===== src/rtl/ddr4_cmd_sequencer.sv =====
// DDR4 command sequencer: per-bank open-row tracking, ACT/PRE/RD/WR timing.
// Periodic refresh (PREA/REF) is compiled in only with `define REFRESH_EN.
module ddr4_cmd_sequencer #(
    parameter int BGWIDTH   = 2,
    parameter int BAWIDTH   = 2,
    parameter int ADDRWIDTH = 17,
    parameter int COLWIDTH  = 10,
    parameter int TRP       = 4,
    parameter int TRCD      = 4,
    parameter int TCCD      = 4,
    parameter int TREFI     = 7800,
    parameter int TRFC      = 88
) (
    input  logic                 clk,
    input  logic                 reset_n,
    input  logic                 req_valid,
    output logic                 req_ready,
    input  logic                 req_we,
    input  logic [BGWIDTH-1:0]   req_bg,
    input  logic [BAWIDTH-1:0]   req_ba,
    input  logic [ADDRWIDTH-1:0] req_row,
    input  logic [COLWIDTH-1:0]  req_col,
    output logic                 cke,
    output logic                 cs_n,
    output logic                 act_n,
    output logic [ADDRWIDTH-1:0] A,
    output logic [BGWIDTH-1:0]   bg,
    output logic [BAWIDTH-1:0]   ba,
    output logic                 ref_busy,
    output logic                 rw_issued
);

    localparam int IW   = BGWIDTH + BAWIDTH;
    localparam int NB   = 1 << IW;
    localparam int TM1  = (TRP > TRCD) ? TRP : TRCD;
    localparam int TM2  = (TM1 > TCCD) ? TM1 : TCCD;
    localparam int TM3  = (TM2 > TRFC) ? TM2 : TRFC;
    localparam int TMAX = (TM3 > TREFI) ? TM3 : TREFI;
    localparam int TW   = $clog2(TMAX + 1);

    localparam logic [TW-1:0] L_TRP  = TW'(TRP - 1);
    localparam logic [TW-1:0] L_TRCD = TW'(TRCD - 1);
    localparam logic [TW-1:0] L_TCCD = TW'(TCCD - 1);
    localparam logic [TW-1:0] L_TRFC = TW'(TRFC - 1);

    typedef enum logic [3:0] {
        S_IDLE,
        S_PRE,
        S_PRE_WAIT,
        S_ACT,
        S_ACT_WAIT,
        S_RW,
        S_RW_WAIT,
        S_REF_PREA,
        S_REF_RP_WAIT,
        S_REF,
        S_REF_WAIT
    } state_t;

    state_t                 r_state;
    state_t                 w_nxt;
    logic [TW-1:0]          r_cnt;
    logic [TW-1:0]          w_cnt_nxt;
    logic                   r_cke;
    logic                   r_rdy_en;

    logic                   r_we;
    logic [BGWIDTH-1:0]     r_bg;
    logic [BAWIDTH-1:0]     r_ba;
    logic [ADDRWIDTH-1:0]   r_row;
    logic [COLWIDTH-1:0]    r_col;

    logic [NB-1:0]          r_valid;
    logic [ADDRWIDTH-1:0]   r_rows [NB];

    logic                   r_cs_n;
    logic                   r_act_n;
    logic [ADDRWIDTH-1:0]   r_a;
    logic [BGWIDTH-1:0]     r_bg_o;
    logic [BAWIDTH-1:0]     r_ba_o;
    logic                   r_rw_issued;

    logic                   w_ready;
    logic                   w_hs;
    logic                   w_ref_pend;
    logic                   w_we;
    logic [BGWIDTH-1:0]     w_bg;
    logic [BAWIDTH-1:0]     w_ba;
    logic [ADDRWIDTH-1:0]   w_row;
    logic [COLWIDTH-1:0]    w_col;
    logic [IW-1:0]          w_req_idx;
    logic [IW-1:0]          w_idx;
    logic                   w_open;
    logic                   w_hit;
    logic                   w_any_open;

    logic                   w_cs_n;
    logic                   w_act_n;
    logic [ADDRWIDTH-1:0]   w_a;
    logic [BGWIDTH-1:0]     w_bg_o;
    logic [BAWIDTH-1:0]     w_ba_o;

`ifdef REFRESH_EN
    localparam logic [TW-1:0] L_TREFI = TW'(TREFI - 1);

    logic [TW-1:0] r_refi;
    logic          r_ref_pend;
    logic          w_refi_exp;
    logic          w_ref_go;

    assign w_refi_exp = (r_refi == L_TREFI);
    assign w_ref_go   = (r_state == S_IDLE) && r_rdy_en && r_ref_pend;

    // Pending is a single flag, so an expiry while already pending merges.
    always_ff @(posedge clk or negedge reset_n) begin
        if (!reset_n) begin
            r_refi     <= '0;
            r_ref_pend <= 1'b0;
        end else begin
            r_refi     <= w_refi_exp ? '0 : r_refi + TW'(1);
            r_ref_pend <= w_refi_exp | (r_ref_pend & ~w_ref_go);
        end
    end

    assign w_ref_pend = r_ref_pend;
    assign ref_busy   = (r_state == S_REF_PREA)
                     || (r_state == S_REF_RP_WAIT)
                     || (r_state == S_REF)
                     || (r_state == S_REF_WAIT);
`else
    assign w_ref_pend = 1'b0;
    assign ref_busy   = 1'b0;
`endif

    assign w_ready    = (r_state == S_IDLE) && r_rdy_en && !w_ref_pend;
    assign w_hs       = req_valid && w_ready;
    assign w_req_idx  = {req_bg, req_ba};
    assign w_open     = r_valid[w_req_idx];
    assign w_hit      = w_open && (r_rows[w_req_idx] == req_row);
    assign w_any_open = |r_valid;

    // In IDLE the command is built from the live request, later from the latch.
    assign w_we  = (r_state == S_IDLE) ? req_we  : r_we;
    assign w_bg  = (r_state == S_IDLE) ? req_bg  : r_bg;
    assign w_ba  = (r_state == S_IDLE) ? req_ba  : r_ba;
    assign w_row = (r_state == S_IDLE) ? req_row : r_row;
    assign w_col = (r_state == S_IDLE) ? req_col : r_col;
    assign w_idx = {w_bg, w_ba};

    always_comb begin
        w_nxt     = r_state;
        w_cnt_nxt = (r_cnt != '0) ? r_cnt - TW'(1) : '0;
        unique case (r_state)
            S_IDLE: begin
                if (r_rdy_en && w_ref_pend) begin
                    w_nxt = w_any_open ? S_REF_PREA : S_REF;
                end else if (w_hs) begin
                    if (w_hit) begin
                        w_nxt = S_RW;
                    end else if (w_open) begin
                        w_nxt = S_PRE;
                    end else begin
                        w_nxt = S_ACT;
                    end
                end
            end
            S_PRE, S_PRE_WAIT:
                w_nxt = (r_cnt == '0) ? S_ACT : S_PRE_WAIT;
            S_ACT, S_ACT_WAIT:
                w_nxt = (r_cnt == '0) ? S_RW : S_ACT_WAIT;
            S_RW, S_RW_WAIT:
                w_nxt = (r_cnt == '0) ? S_IDLE : S_RW_WAIT;
            S_REF_PREA, S_REF_RP_WAIT:
                w_nxt = (r_cnt == '0) ? S_REF : S_REF_RP_WAIT;
            S_REF, S_REF_WAIT:
                w_nxt = (r_cnt == '0) ? S_IDLE : S_REF_WAIT;
            default:
                w_nxt = S_IDLE;
        endcase

        unique case (w_nxt)
            S_PRE:      w_cnt_nxt = L_TRP;
            S_ACT:      w_cnt_nxt = L_TRCD;
            S_RW:       w_cnt_nxt = L_TCCD;
            S_REF_PREA: w_cnt_nxt = L_TRP;
            S_REF:      w_cnt_nxt = L_TRFC;
            default:    ;
        endcase
    end

    // Command states are only ever entered, never held, so decode on w_nxt.
    always_comb begin
        w_cs_n  = 1'b1;
        w_act_n = 1'b1;
        w_a     = '0;
        w_bg_o  = '0;
        w_ba_o  = '0;
        unique case (w_nxt)
            S_PRE: begin
                w_cs_n     = 1'b0;
                w_a[16:14] = 3'b010;
                w_bg_o     = w_bg;
                w_ba_o     = w_ba;
            end
            S_ACT: begin
                w_cs_n  = 1'b0;
                w_act_n = 1'b0;
                w_a     = w_row;
                w_bg_o  = w_bg;
                w_ba_o  = w_ba;
            end
            S_RW: begin
                w_cs_n              = 1'b0;
                w_a[COLWIDTH-1:0]   = w_col;
                w_a[10]             = 1'b0;
                w_a[16:14]          = w_we ? 3'b100 : 3'b101;
                w_bg_o              = w_bg;
                w_ba_o              = w_ba;
            end
            S_REF_PREA: begin
                w_cs_n     = 1'b0;
                w_a[16:14] = 3'b010;
                w_a[10]    = 1'b1;
            end
            S_REF: begin
                w_cs_n     = 1'b0;
                w_a[16:14] = 3'b001;
            end
            default: ;
        endcase
    end

    always_ff @(posedge clk or negedge reset_n) begin
        if (!reset_n) begin
            r_state     <= S_IDLE;
            r_cnt       <= '0;
            r_cke       <= 1'b0;
            r_rdy_en    <= 1'b0;
            r_we        <= 1'b0;
            r_bg        <= '0;
            r_ba        <= '0;
            r_row       <= '0;
            r_col       <= '0;
            r_valid     <= '0;
            r_cs_n      <= 1'b1;
            r_act_n     <= 1'b1;
            r_a         <= '0;
            r_bg_o      <= '0;
            r_ba_o      <= '0;
            r_rw_issued <= 1'b0;
        end else begin
            r_state     <= w_nxt;
            r_cnt       <= w_cnt_nxt;
            r_cke       <= 1'b1;
            r_rdy_en    <= r_cke;
            r_cs_n      <= w_cs_n;
            r_act_n     <= w_act_n;
            r_a         <= w_a;
            r_bg_o      <= w_bg_o;
            r_ba_o      <= w_ba_o;
            r_rw_issued <= (w_nxt == S_RW);
            if (w_hs) begin
                r_we  <= req_we;
                r_bg  <= req_bg;
                r_ba  <= req_ba;
                r_row <= req_row;
                r_col <= req_col;
            end
            if (w_nxt == S_PRE) begin
                r_valid[w_idx] <= 1'b0;
            end else if (w_nxt == S_ACT) begin
                r_valid[w_idx] <= 1'b1;
            end
            if (r_state == S_REF_WAIT && w_nxt == S_IDLE) begin
                r_valid <= '0;
            end
        end
    end

    always_ff @(posedge clk or negedge reset_n) begin
        if (!reset_n) begin
            for (int i = 0; i < NB; i++) begin
                r_rows[i] <= '0;
            end
        end else if (w_nxt == S_ACT) begin
            r_rows[w_idx] <= w_row;
        end
    end

    assign req_ready = w_ready;
    assign cke       = r_cke;
    assign cs_n      = r_cs_n;
    assign act_n     = r_act_n;
    assign A         = r_a;
    assign bg        = r_bg_o;
    assign ba        = r_ba_o;
    assign rw_issued = r_rw_issued;

endmodule


===== config.mk =====
export PLATFORM = asap7
export DESIGN_NAME = ddr4_cmd_sequencer
export DESIGN_NICKNAME = d
export VERILOG_FILES = /design/src/rtl/ddr4_cmd_sequencer.sv
export SDC_FILE = /design/constraint.sdc
export NUM_CORES = 1
export LEC_CHECK = 0
export ABC_AREA = 1
export ABC_CLOCK_PERIOD_IN_PS = 355
export BUFFER_PORTS_ARGS = -buffer_cell BUFx2_ASAP7_75t_R
export CELL_PAD_IN_SITES_DETAIL_PLACEMENT = 0
export CELL_PAD_IN_SITES_GLOBAL_PLACEMENT = 1
export CORE_MARGIN = 1
export CORE_UTILIZATION = 52
export CORNER = BC
export CTS_CLUSTER_SIZE = 28
export DETAILED_ROUTE_END_ITERATION = 8
export GPL_ROUTABILITY_DRIVEN = 1
export PLACE_DENSITY = 0.86
export REMOVE_ABC_BUFFERS = 1
export SYNTH_ARGS = -nofsm -noshare
export SYNTH_HDL_FRONTEND = slang
export SYNTH_SLANG_ARGS = --single-unit

===== constraint.sdc =====
# times in ps, capacitances in fF
create_clock -name clk -period 355 [get_ports clk]
set_clock_uncertainty 15 [all_clocks]
set_input_delay 35.5 -clock clk [delete_from_list [all_inputs] [get_ports clk]]
set_output_delay 35.5 -clock clk [all_outputs]
set_load 5 [all_outputs]

; Word level (Yosys, flattened, before mapping)
; Cells that the tools add are included.
[word_totals]
regBits = 363
inputBits = 35
[classes]
bitwise_logic = 5
magnitude_cmp = 6
reduce_logical = 20
n_mux = 38
eq_ne = 16
n_addsub = 1
[op_table]
columns = operator, count
row1 = bitwise mux 272 bit, 1
row2 = binary-select mux 17 bit (select 4 bit), 1
row3 = demux 17 bit (select 4 bit), 1
row4 = two-way mux 17 bit, 4
row5 = two-way mux 16 bit, 3
row6 = one-hot mux 13 bit (2 select lines), 1
row7 = "equality test 4 x 3 -> 1 bit, second input constant", 6
row8 = one-hot mux 4 bit (6 select lines), 1
row9 = one-hot mux 10 bit (2 select lines), 1
row10 = equality test 17 bit, 1
row11 = AND 16 bit, 1
row12 = "equality test 4 bit, second input constant", 4
row13 = NOT 16 bit, 1
row14 = bitwise OR 16 bit, 1
row15 = logical NOT 13 bit, 1
row16 = two-way mux 13 bit, 1
row17 = nonzero test 13 bit, 1
row18 = "subtractor 13 x 1 -> 13 bit, second input constant", 1
row19 = "equality test 4 x 2 -> 1 bit, second input constant", 3
row20 = one-hot mux 3 bit (4 select lines), 1
row21 = OR reduction 2 bit, 6
row22 = ">= comparator 5 bit, second input constant", 2
row23 = "< comparator 4 x 5 -> 1 bit, second input constant", 2
row24 = two-way mux 10 bit, 1
row25 = other kinds (17), 40

; Depth between registers and ports, before layout
; Gate-level depths: netlist of run 1.
[logic_depth]
ltp_word = 13
ltp_mapped = 22
depth_no_buf = 17

; Worst setup path before layout of run 1
; OpenSTA, ideal clock, no wires.
[synth_path]
path_type = register to register
startpoint = register r_cnt[0]
endpoint = register r_rows[235] (netlist name)
path_stages_with_launch = 16
arrival_time_ps = 311.2
setup_ps = 14.7
t_required_ps = 325.3
slack_ps = 14.1
cell_sequence = DFFASRHQNx1 AND4x2 NAND2x1 INVx2 AND4x2 NAND2x2 NOR2x2 INVx2 NAND2x1 NAND2x1 NOR2x2 NOR2x2 BUFx12f NAND2x2 BUFx3 OA21x2
[synth_via]
elab_chain_len = 4
word_cells_on_any_way = 8
classes_between = 1 x eq/ne / 6 x mux / 1 x reduce/logical
[synth_rtl]
columns = item, line
row1 = from (decl), 62  ; logic [TW-1:0] r_cnt;
row2 = from (signal assigned), 253  ; r_cnt <= w_cnt_nxt;
row3 = logical NOT 13 bit (*), -
row4 = two-way mux 1 bit (tied with other cells), "168, 170, 174"
row5 = one-hot mux 4 bit (6 select lines) (*), 153  ; unique case (r_state)
row6 = equality test 4 x 2 -> 1 bit (*), 285  ; end else if (w_nxt == S_ACT) begin
row7 = "to (signal, indexed assignment)", 286  ; r_rows[w_idx] <= w_row;
row8 = to (decl), 74  ; logic [ADDRWIDTH-1:0] r_rows [NB];
; Every way passes the cells marked *; elsewhere a longest branch is shown, timed or not.
; A chain may end at the register's enable or synchronous reset.

; Worst setup path in the final report of run 1
[layout_path]
startpoint = register r_cnt[0]
endpoint = register r_rows[239] (netlist name)
; Same word-level chain as after synthesis.

==> metrics.txt, run 1 <==
outcome complete, no violations; Fin. Hold Viols 0; DRT iter0 DRCs 463; Cells after Synth 2,199; FF/Latch Area 138 um2; Max Root-Sink Buffers 3; Hold Path Depth 5; cell area power density 20,800 mW/mm2; via count 22,400; DRC violations left 0; Initial Util 0.527; YS warnings 1; Die Height 26.3 um; worst r2r src r_cnt[0]$_DFF_PN0_; fmax 2880 MHz; R2R cell count 15; slowest CP cell DFFASRHQNx1; DRT antenna net count 0; Arrival @ worst endpoint 388 ps; Area Growth Syn to Fin 15.5%; CP Class register to register; CP max FO 22; CP max stage delay 44 ps; Synth Register Bits 363; Yosys cell types 35; utilization after layout 0.608; terminus of the critical flop-to-flop path r_rows[239]$_DFFE_PN0P_; Hold Path End r_row[9]$_DFFE_PN0P_; input/output buffers 60; Buf/Inv on CP 4; antenna cell count 0; critical path cell sequence AND4x2 > NAND2x1 > INVx2 > AND4x2 > NAND2x2 > NOR2x2 > INVx3 > NAND2x2 > NAND2x1 > NOR2x2 > NOR2x2 > BUFx6f > NAND2x2 > BUFx10 > OA21x2; Die ar. 691 um2; Slew @ Worst Pin 244 ps; max-cap violation count 0; CTS tree done; Vias per Instance 7.56; core area 583 um2; largest net degree at the start of global routing 71; share of cells above drive strength 1 0.270; Post-layout nets 2,800; Leak 197 nW; Die Wd 26.3 um; CTS sink count 363; final non-filler cell total 2,957; Hold/Removal Path Class input port to register; detailed-route wire length per cell 2.53 um; Max VDD drop 0.00566 V; min-delay src req_row[9]; global-route wire length before repair 11.4 mm; Ports 62; Clock Root Buffer BUFx8; gr usage total 0.129; row cnt 89; CTS buffer count 21; CP delay by family, top simple AND/OR/NAND/NOR gates; H-tree levels 1; gr ovfl total 0; GPL Wtd Cong 0.585; ys flop type DFFASRHQNx1; r2r setup slk 8 ps; final setup vio count 0; final WL 7.49 mm; Pwr Total 7.38 mW; Synth Cell Area 307 um2; vias in the first global route 19,800; Avg Cell Area, Syn 0.140 um2; placed cells 2,795; asr flop ratio synth 1.00; Final Critical Period 347 ps; filler cell count 3,022; worst rel slew slack 0.238; register area share after synthesis 0.448; area of the multi-input gates 147 um2; max-slew violation count 0; hold slack 2.48 ps; Clock transition at path regs 14 ps; critical path launch point type register; Setup TNS Final 0 ps; DRT Pass-1 Iters 4; Final period util 0.978; RSZ-0062 raised after global routing no; CP endpoint kind register; DP HPWL 5.03 mm; Crit path required time 396 ps; later-pin clock latency in the skew report 74 ps
==> area by class of cell <==
type / count / share of cell area
sequential: 363 / 0.388
tap: 178 / 0.0146
tie: 365 / 0.0450
clock inverter: 5 / 0.00136
timing repair buffer: 338 / 0.0886
clock buffer: 32 / 0.0232
inverter: 190 / 0.0239
multi-input combinational: 1486 / 0.415
==> layout by cell type, fill, tap and decap left out, types with 4 or more instances in the layout <==
cell type / instances
XOR2x2: 4
BUFx2: 177
BUFx12: 5
AO21x1: 183
AND2x2: 62
NOR2x2: 7
OA21x2: 262
XNOR2x2: 4
AOI21x1: 184
INVx2: 4
INVx1: 183
TIEHIx1: 364
BUFx8: 7
BUFx3: 95
BUFx6f: 63
AO32x1: 11
NAND2x1: 378
DFFASRHQNx1: 363
NAND2x2: 15
AND3x1: 42
OAI21x1: 116
BUFx16f: 18
NAND3x1: 27
NOR2x1: 169
OR2x2: 11
INVx3: 4
==> worst min-delay path, delay by kind of cell <==
family | cells | cell delay, ps
AO/OA/AOI/OAI | 1 | 14
buffers and inverters | 4 | 53
==> sequential cells by signal, indices dropped and copies added (netlist names) <==
name,flops
r_rows,272
A,17
r_row,17
r_valid,16
r_cnt,13
r_col,10
r_state,4
ba,2
bg,2
r_ba,2
r_bg,2
act_n,1
cke,1
cs_n,1
r_rdy_en,1
r_we,1
rw_issued,1
==> report_power, final <==
group	leakage (nW)	switching, mW	internal, mW
logic	145	1.82	1.54
clock network	8.43	0.562	0.656
registers	44.0	0.460	2.34
==> routing by layer <==
layer	wire length (um)	vias up	track usage
M1	-	7893	-
M2	2530	12700	0.311
M3	3840	1595	0.277
M4	978	130	0.0241
M5	143	2	0.0166
M6	2	0	0
M7	0	-	0
==> logic make-up (layout without fill, tap and decap cells) <==
family,Yosys count,count (layout),share of synthesized area
xor+xnor,8,8,0.00418
other cells,2,365,0.000285
flops,363,363,0.448
simple gates,718,718,0.215
compound gates,760,760,0.260
buf+inv,348,565,0.0725
==> how the worst max path moves through the flow <==
stage / cells past startpoint / endpoint / from / slack (ps)
after global routing: 15 / r_rows[59]$_DFFE_PN0P_ / r_cnt[0]$_DFF_PN0_ / 1
after detailed placement: 20 / r_valid[7]$_DFFE_PN0P_ / req_ba[0] / 0.05
final: 15 / r_rows[239]$_DFFE_PN0P_ / r_cnt[0]$_DFF_PN0_ / 8
after floorplan: 13 / r_rows[102]$_DFFE_PN0P_ / r_state[3]$_DFF_PN0_ / -311
after CTS: 15 / r_rows[239]$_DFFE_PN0P_ / r_cnt[2]$_DFF_PN0_ / 1
after global placement: 18 / A[5]$_DFF_PN0_ / req_ba[0] / 0.9
==> cell usage after synthesis, types with 3 or more instances <==
cell type    number  area share
AO32x1           11      0.0042
INVx1           185       0.026
BUFx12f           3      0.0026
XNOR2x2           4      0.0021
DFFASRHQNx1     363        0.45
NAND2x2          11      0.0052
AND3x1           42       0.012
XOR2x2            4      0.0021
OAI21x1         116       0.044
BUFx4f            6      0.0023
OA21x2          262       0.087
OR2x2            11      0.0031
BUFx2            92       0.022
NOR2x1          169       0.048
BUFx3            43       0.012
AOI21x1         184       0.070
BUFx5             4      0.0015
NAND3x1          27       0.014
NOR2x2            7      0.0033
NAND2x1         382        0.11
INVx2             3     0.00057
BUFx6f            9      0.0043
AND2x2           62       0.018
AO21x1          183       0.052
==> per-stage QoR <==
step | worst slack, ps | cell area, um2
finish | 7.84 | 355
global route | 1.11 | 355
CTS | 1.14 | 353
detailed placement | 0.0540 | 336
global placement | 0.876 | 336
floorplan | -311 | 309
==> timing repair <==
| item | 4_1_cts | 5_1_grt |
|---|---|---|
| gates resized for setup | 1 | 10 |
| setup buffers | 0 | 8 |
| setup endpoints to repair | 2 | 176 |
| pin swaps | 0 | 5 |
| hold endpoints to repair | 143 | 0 |
| hold buffers | 117 | 0 |
No activity file was read; power rests on OpenSTA's default activity.
==> run 2: changes to the inputs <==
==> constraint.sdc (replaced) <==
# times in ps, capacitances in fF
create_clock -name clk -period 355 [get_ports clk]
set_clock_uncertainty 15 [all_clocks]
set_input_delay 17.75 -clock clk [delete_from_list [all_inputs] [get_ports clk]]
set_output_delay 17.75 -clock clk [all_outputs]
set_load 10 [all_outputs]
==> run 2 against run 1 <==
  * Critical path depth unchanged
  * Clock-buffer cell count unchanged
  * Non-clock buffer count up 36
  * Wire length up 1.3%
  * Critical path type unchanged
  * Largest cell class unchanged
==> metrics.txt, run 2 (same netlist as run 1, synthesis figures left out) <==
outcome complete, no violations (unchanged); filler cell count 3,031 (was 3,022); DRT iter0 DRCs 437 (was 463); Die Height 26.3 um (unchanged); vias in the first global route 20,200 (was 19,800); global-route wire length before repair 11.5 mm (was 11.4 mm); worst setup path endpoint r_rows[204]$_DFFE_PN0P_ (was r_rows[239]$_DFFE_PN0P_); Initial Util 0.527 (unchanged); Pwr Total 7.44 mW (was 7.38 mW); Ports 62 (unchanged); Arrival @ worst endpoint 387 ps (was 388 ps); largest net degree at the start of global routing 68 (was 71); final setup vio count 0 (unchanged); CTS sink count 363 (unchanged); R2R cell count 15 (unchanged); CP Class register to register (unchanged); DRT Pass-1 Iters 6 (was 4); fmax 2860 MHz (was 2880 MHz); gr ovfl total 0 (unchanged); Post-layout nets 2,837 (was 2,800); Leak 198 nW (was 197 nW); critical path launch point type register (unchanged); Clock transition at path regs 17 ps (was 14 ps); DRT antenna net count 0 (unchanged); Max VDD drop 0.00649 V (was 0.00566 V); Final Critical Period 350 ps (was 347 ps); Hold/Removal Path Class input port to register (unchanged); Die Wd 26.3 um (unchanged); antenna cell count 0 (unchanged); Slew @ Worst Pin 256 ps (was 244 ps); Vias per Instance 7.49 (was 7.56); worst r2r src r_cnt[5]$_DFF_PN0_ (was r_cnt[0]$_DFF_PN0_); CP max FO 21 (was 22); area of the multi-input gates 147 um2 (about the same); max-slew violation count 0 (unchanged); via count 22,400 (about the same); Setup TNS Final 0 ps (unchanged); largest reg by FF count r_rows (unchanged); CTS buffer count 21 (unchanged); worst rel slew slack 0.201 (was 0.238); placed cells 2,782 (was 2,795); most frequent cells in the layout NAND2x1 (381), TIEHIx1 (364), DFFASRHQNx1 (363) (was NAND2x1 (378), TIEHIx1 (364), DFFASRHQNx1 (363)); core area 583 um2 (unchanged); later-pin clock latency in the skew report 72 ps (was 74 ps); Max Root-Sink Buffers 3 (unchanged); Crit path required time 392 ps (was 396 ps); Clock Root Buffer BUFx8 (unchanged); input/output buffers 60 (unchanged); DP HPWL 4.97 mm (was 5.03 mm); final WL 7.59 mm (was 7.49 mm); detailed-route wire length per cell 2.53 um (about the same); Die ar. 691 um2 (unchanged); GPL Wtd Cong 0.585 (about the same); cell area power density 20,800 mW/mm2 (about the same); Area Growth Syn to Fin 16.3% (was 15.5%); final non-filler cell total 2,993 (was 2,957); FF/Latch Area 138 um2 (unchanged); Critical path origin r_cnt[5]$_DFF_PN0_ (was r_cnt[0]$_DFF_PN0_); terminus of the critical flop-to-flop path r_rows[204]$_DFFE_PN0P_ (was r_rows[239]$_DFFE_PN0P_); CP endpoint kind register (unchanged); r2r setup slk 5 ps (was 8 ps); max FFs per register 272 (unchanged); max-cap violation count 0 (unchanged); row cnt 89 (unchanged); CTS tree done (unchanged); Final period util 0.986 (was 0.978); DRC violations left 0 (unchanged); gr usage total 0.130 (was 0.129); Fin. Hold Viols 0 (unchanged); H-tree levels 1 (unchanged); share of cells above drive strength 1 0.278 (was 0.270); utilization after layout 0.613 (was 0.608); most common cell after layout, fill and taps aside NAND2x1 (unchanged)
[run 2: where the power goes]
part / internal, mW / total (mW) / switching, mW
logic: 1.54 / 3.40 / 1.86
registers: 2.34 / 2.80 / 0.459
clock network: 0.666 / 1.24 / 0.569
[run 2: worst min path at each step]
| stage | startpoint | endpoint | slack, ps | cells after the start |
|---|---|---|---|---|
| after CTS | req_col[2] | r_col[2]$_DFFE_PN0P_ | 0.6 | 7 |
| after floorplan | reset_n | act_n$_DFF_PN1_ | -23 | 0 |
| final | req_bg[0] | r_bg[0]$_DFFE_PN0P_ | 4 | 6 |
| after global routing | req_ba[0] | r_ba[0]$_DFFE_PN0P_ | 3 | 5 |
| after detailed placement | cke$_DFF_PN0_ | r_rdy_en$_DFF_PN0_ | 18 | 1 |
| after global placement | reset_n | r_rows[237]$_DFFE_PN0P_ | 18 | 1 |
[run 2: repair_timing]
| action | in CTS | in global routing |
|---|---|---|
| setup endpoints to repair | 0 | 131 |
| gates resized for setup | 0 | 2 |
| endpoints found under the hold margin | 456 | 0 |
| hold buffers | 163 | 0 |
| setup buffers | 0 | 10 |
[run 2: critical path: stages (launching register included)]
cell         delay, ps
DFFASRHQNx1         48
AND4x1              26
NAND2x1              9
INVx2                6
AND4x2              28
NAND2x2             11
NOR2x2              14
INVx3               10
NAND2x2             11
NAND2x1             12
NOR2x2              17
NOR2x2              19
BUFx6f              21
NAND2x2             10
BUFx6f              16
OA21x2              28
[run 2: metal layers]
layer  vias up  global-route usage  share of wire  wire [um]
M6           0                   0              0          0
M7           -                   0              0          0
M4         130              0.0220           0.12        918
M3        1529               0.276           0.51       3850
M1        7967                   -              -          -
M5           0              0.0218          0.026        197
M2       12800               0.316           0.35       2620
[run 2: cell type report]
class,instances,share of cell area
Timing Repair Buffer,374,0.0943
Inverter,190,0.0237
Tie cell,365,0.0447
Tap cell,178,0.0145
Multi-Input combinational cell,1487,0.412
Clock buffer,32,0.0233
Sequential cell,363,0.385
Clock inverter,4,0.00192
[run 2: stage by stage]
stage	hold WS (ps)	cell area [um2]	setup WS, ps
after floorplan	-23.0	309	-322
after global placement	17.6	335	5.14
after detailed placement	18.1	335	2.02
after CTS	0.626	356	4.89
after global routing	2.56	357	-0.592
final	4.09	357	5.09
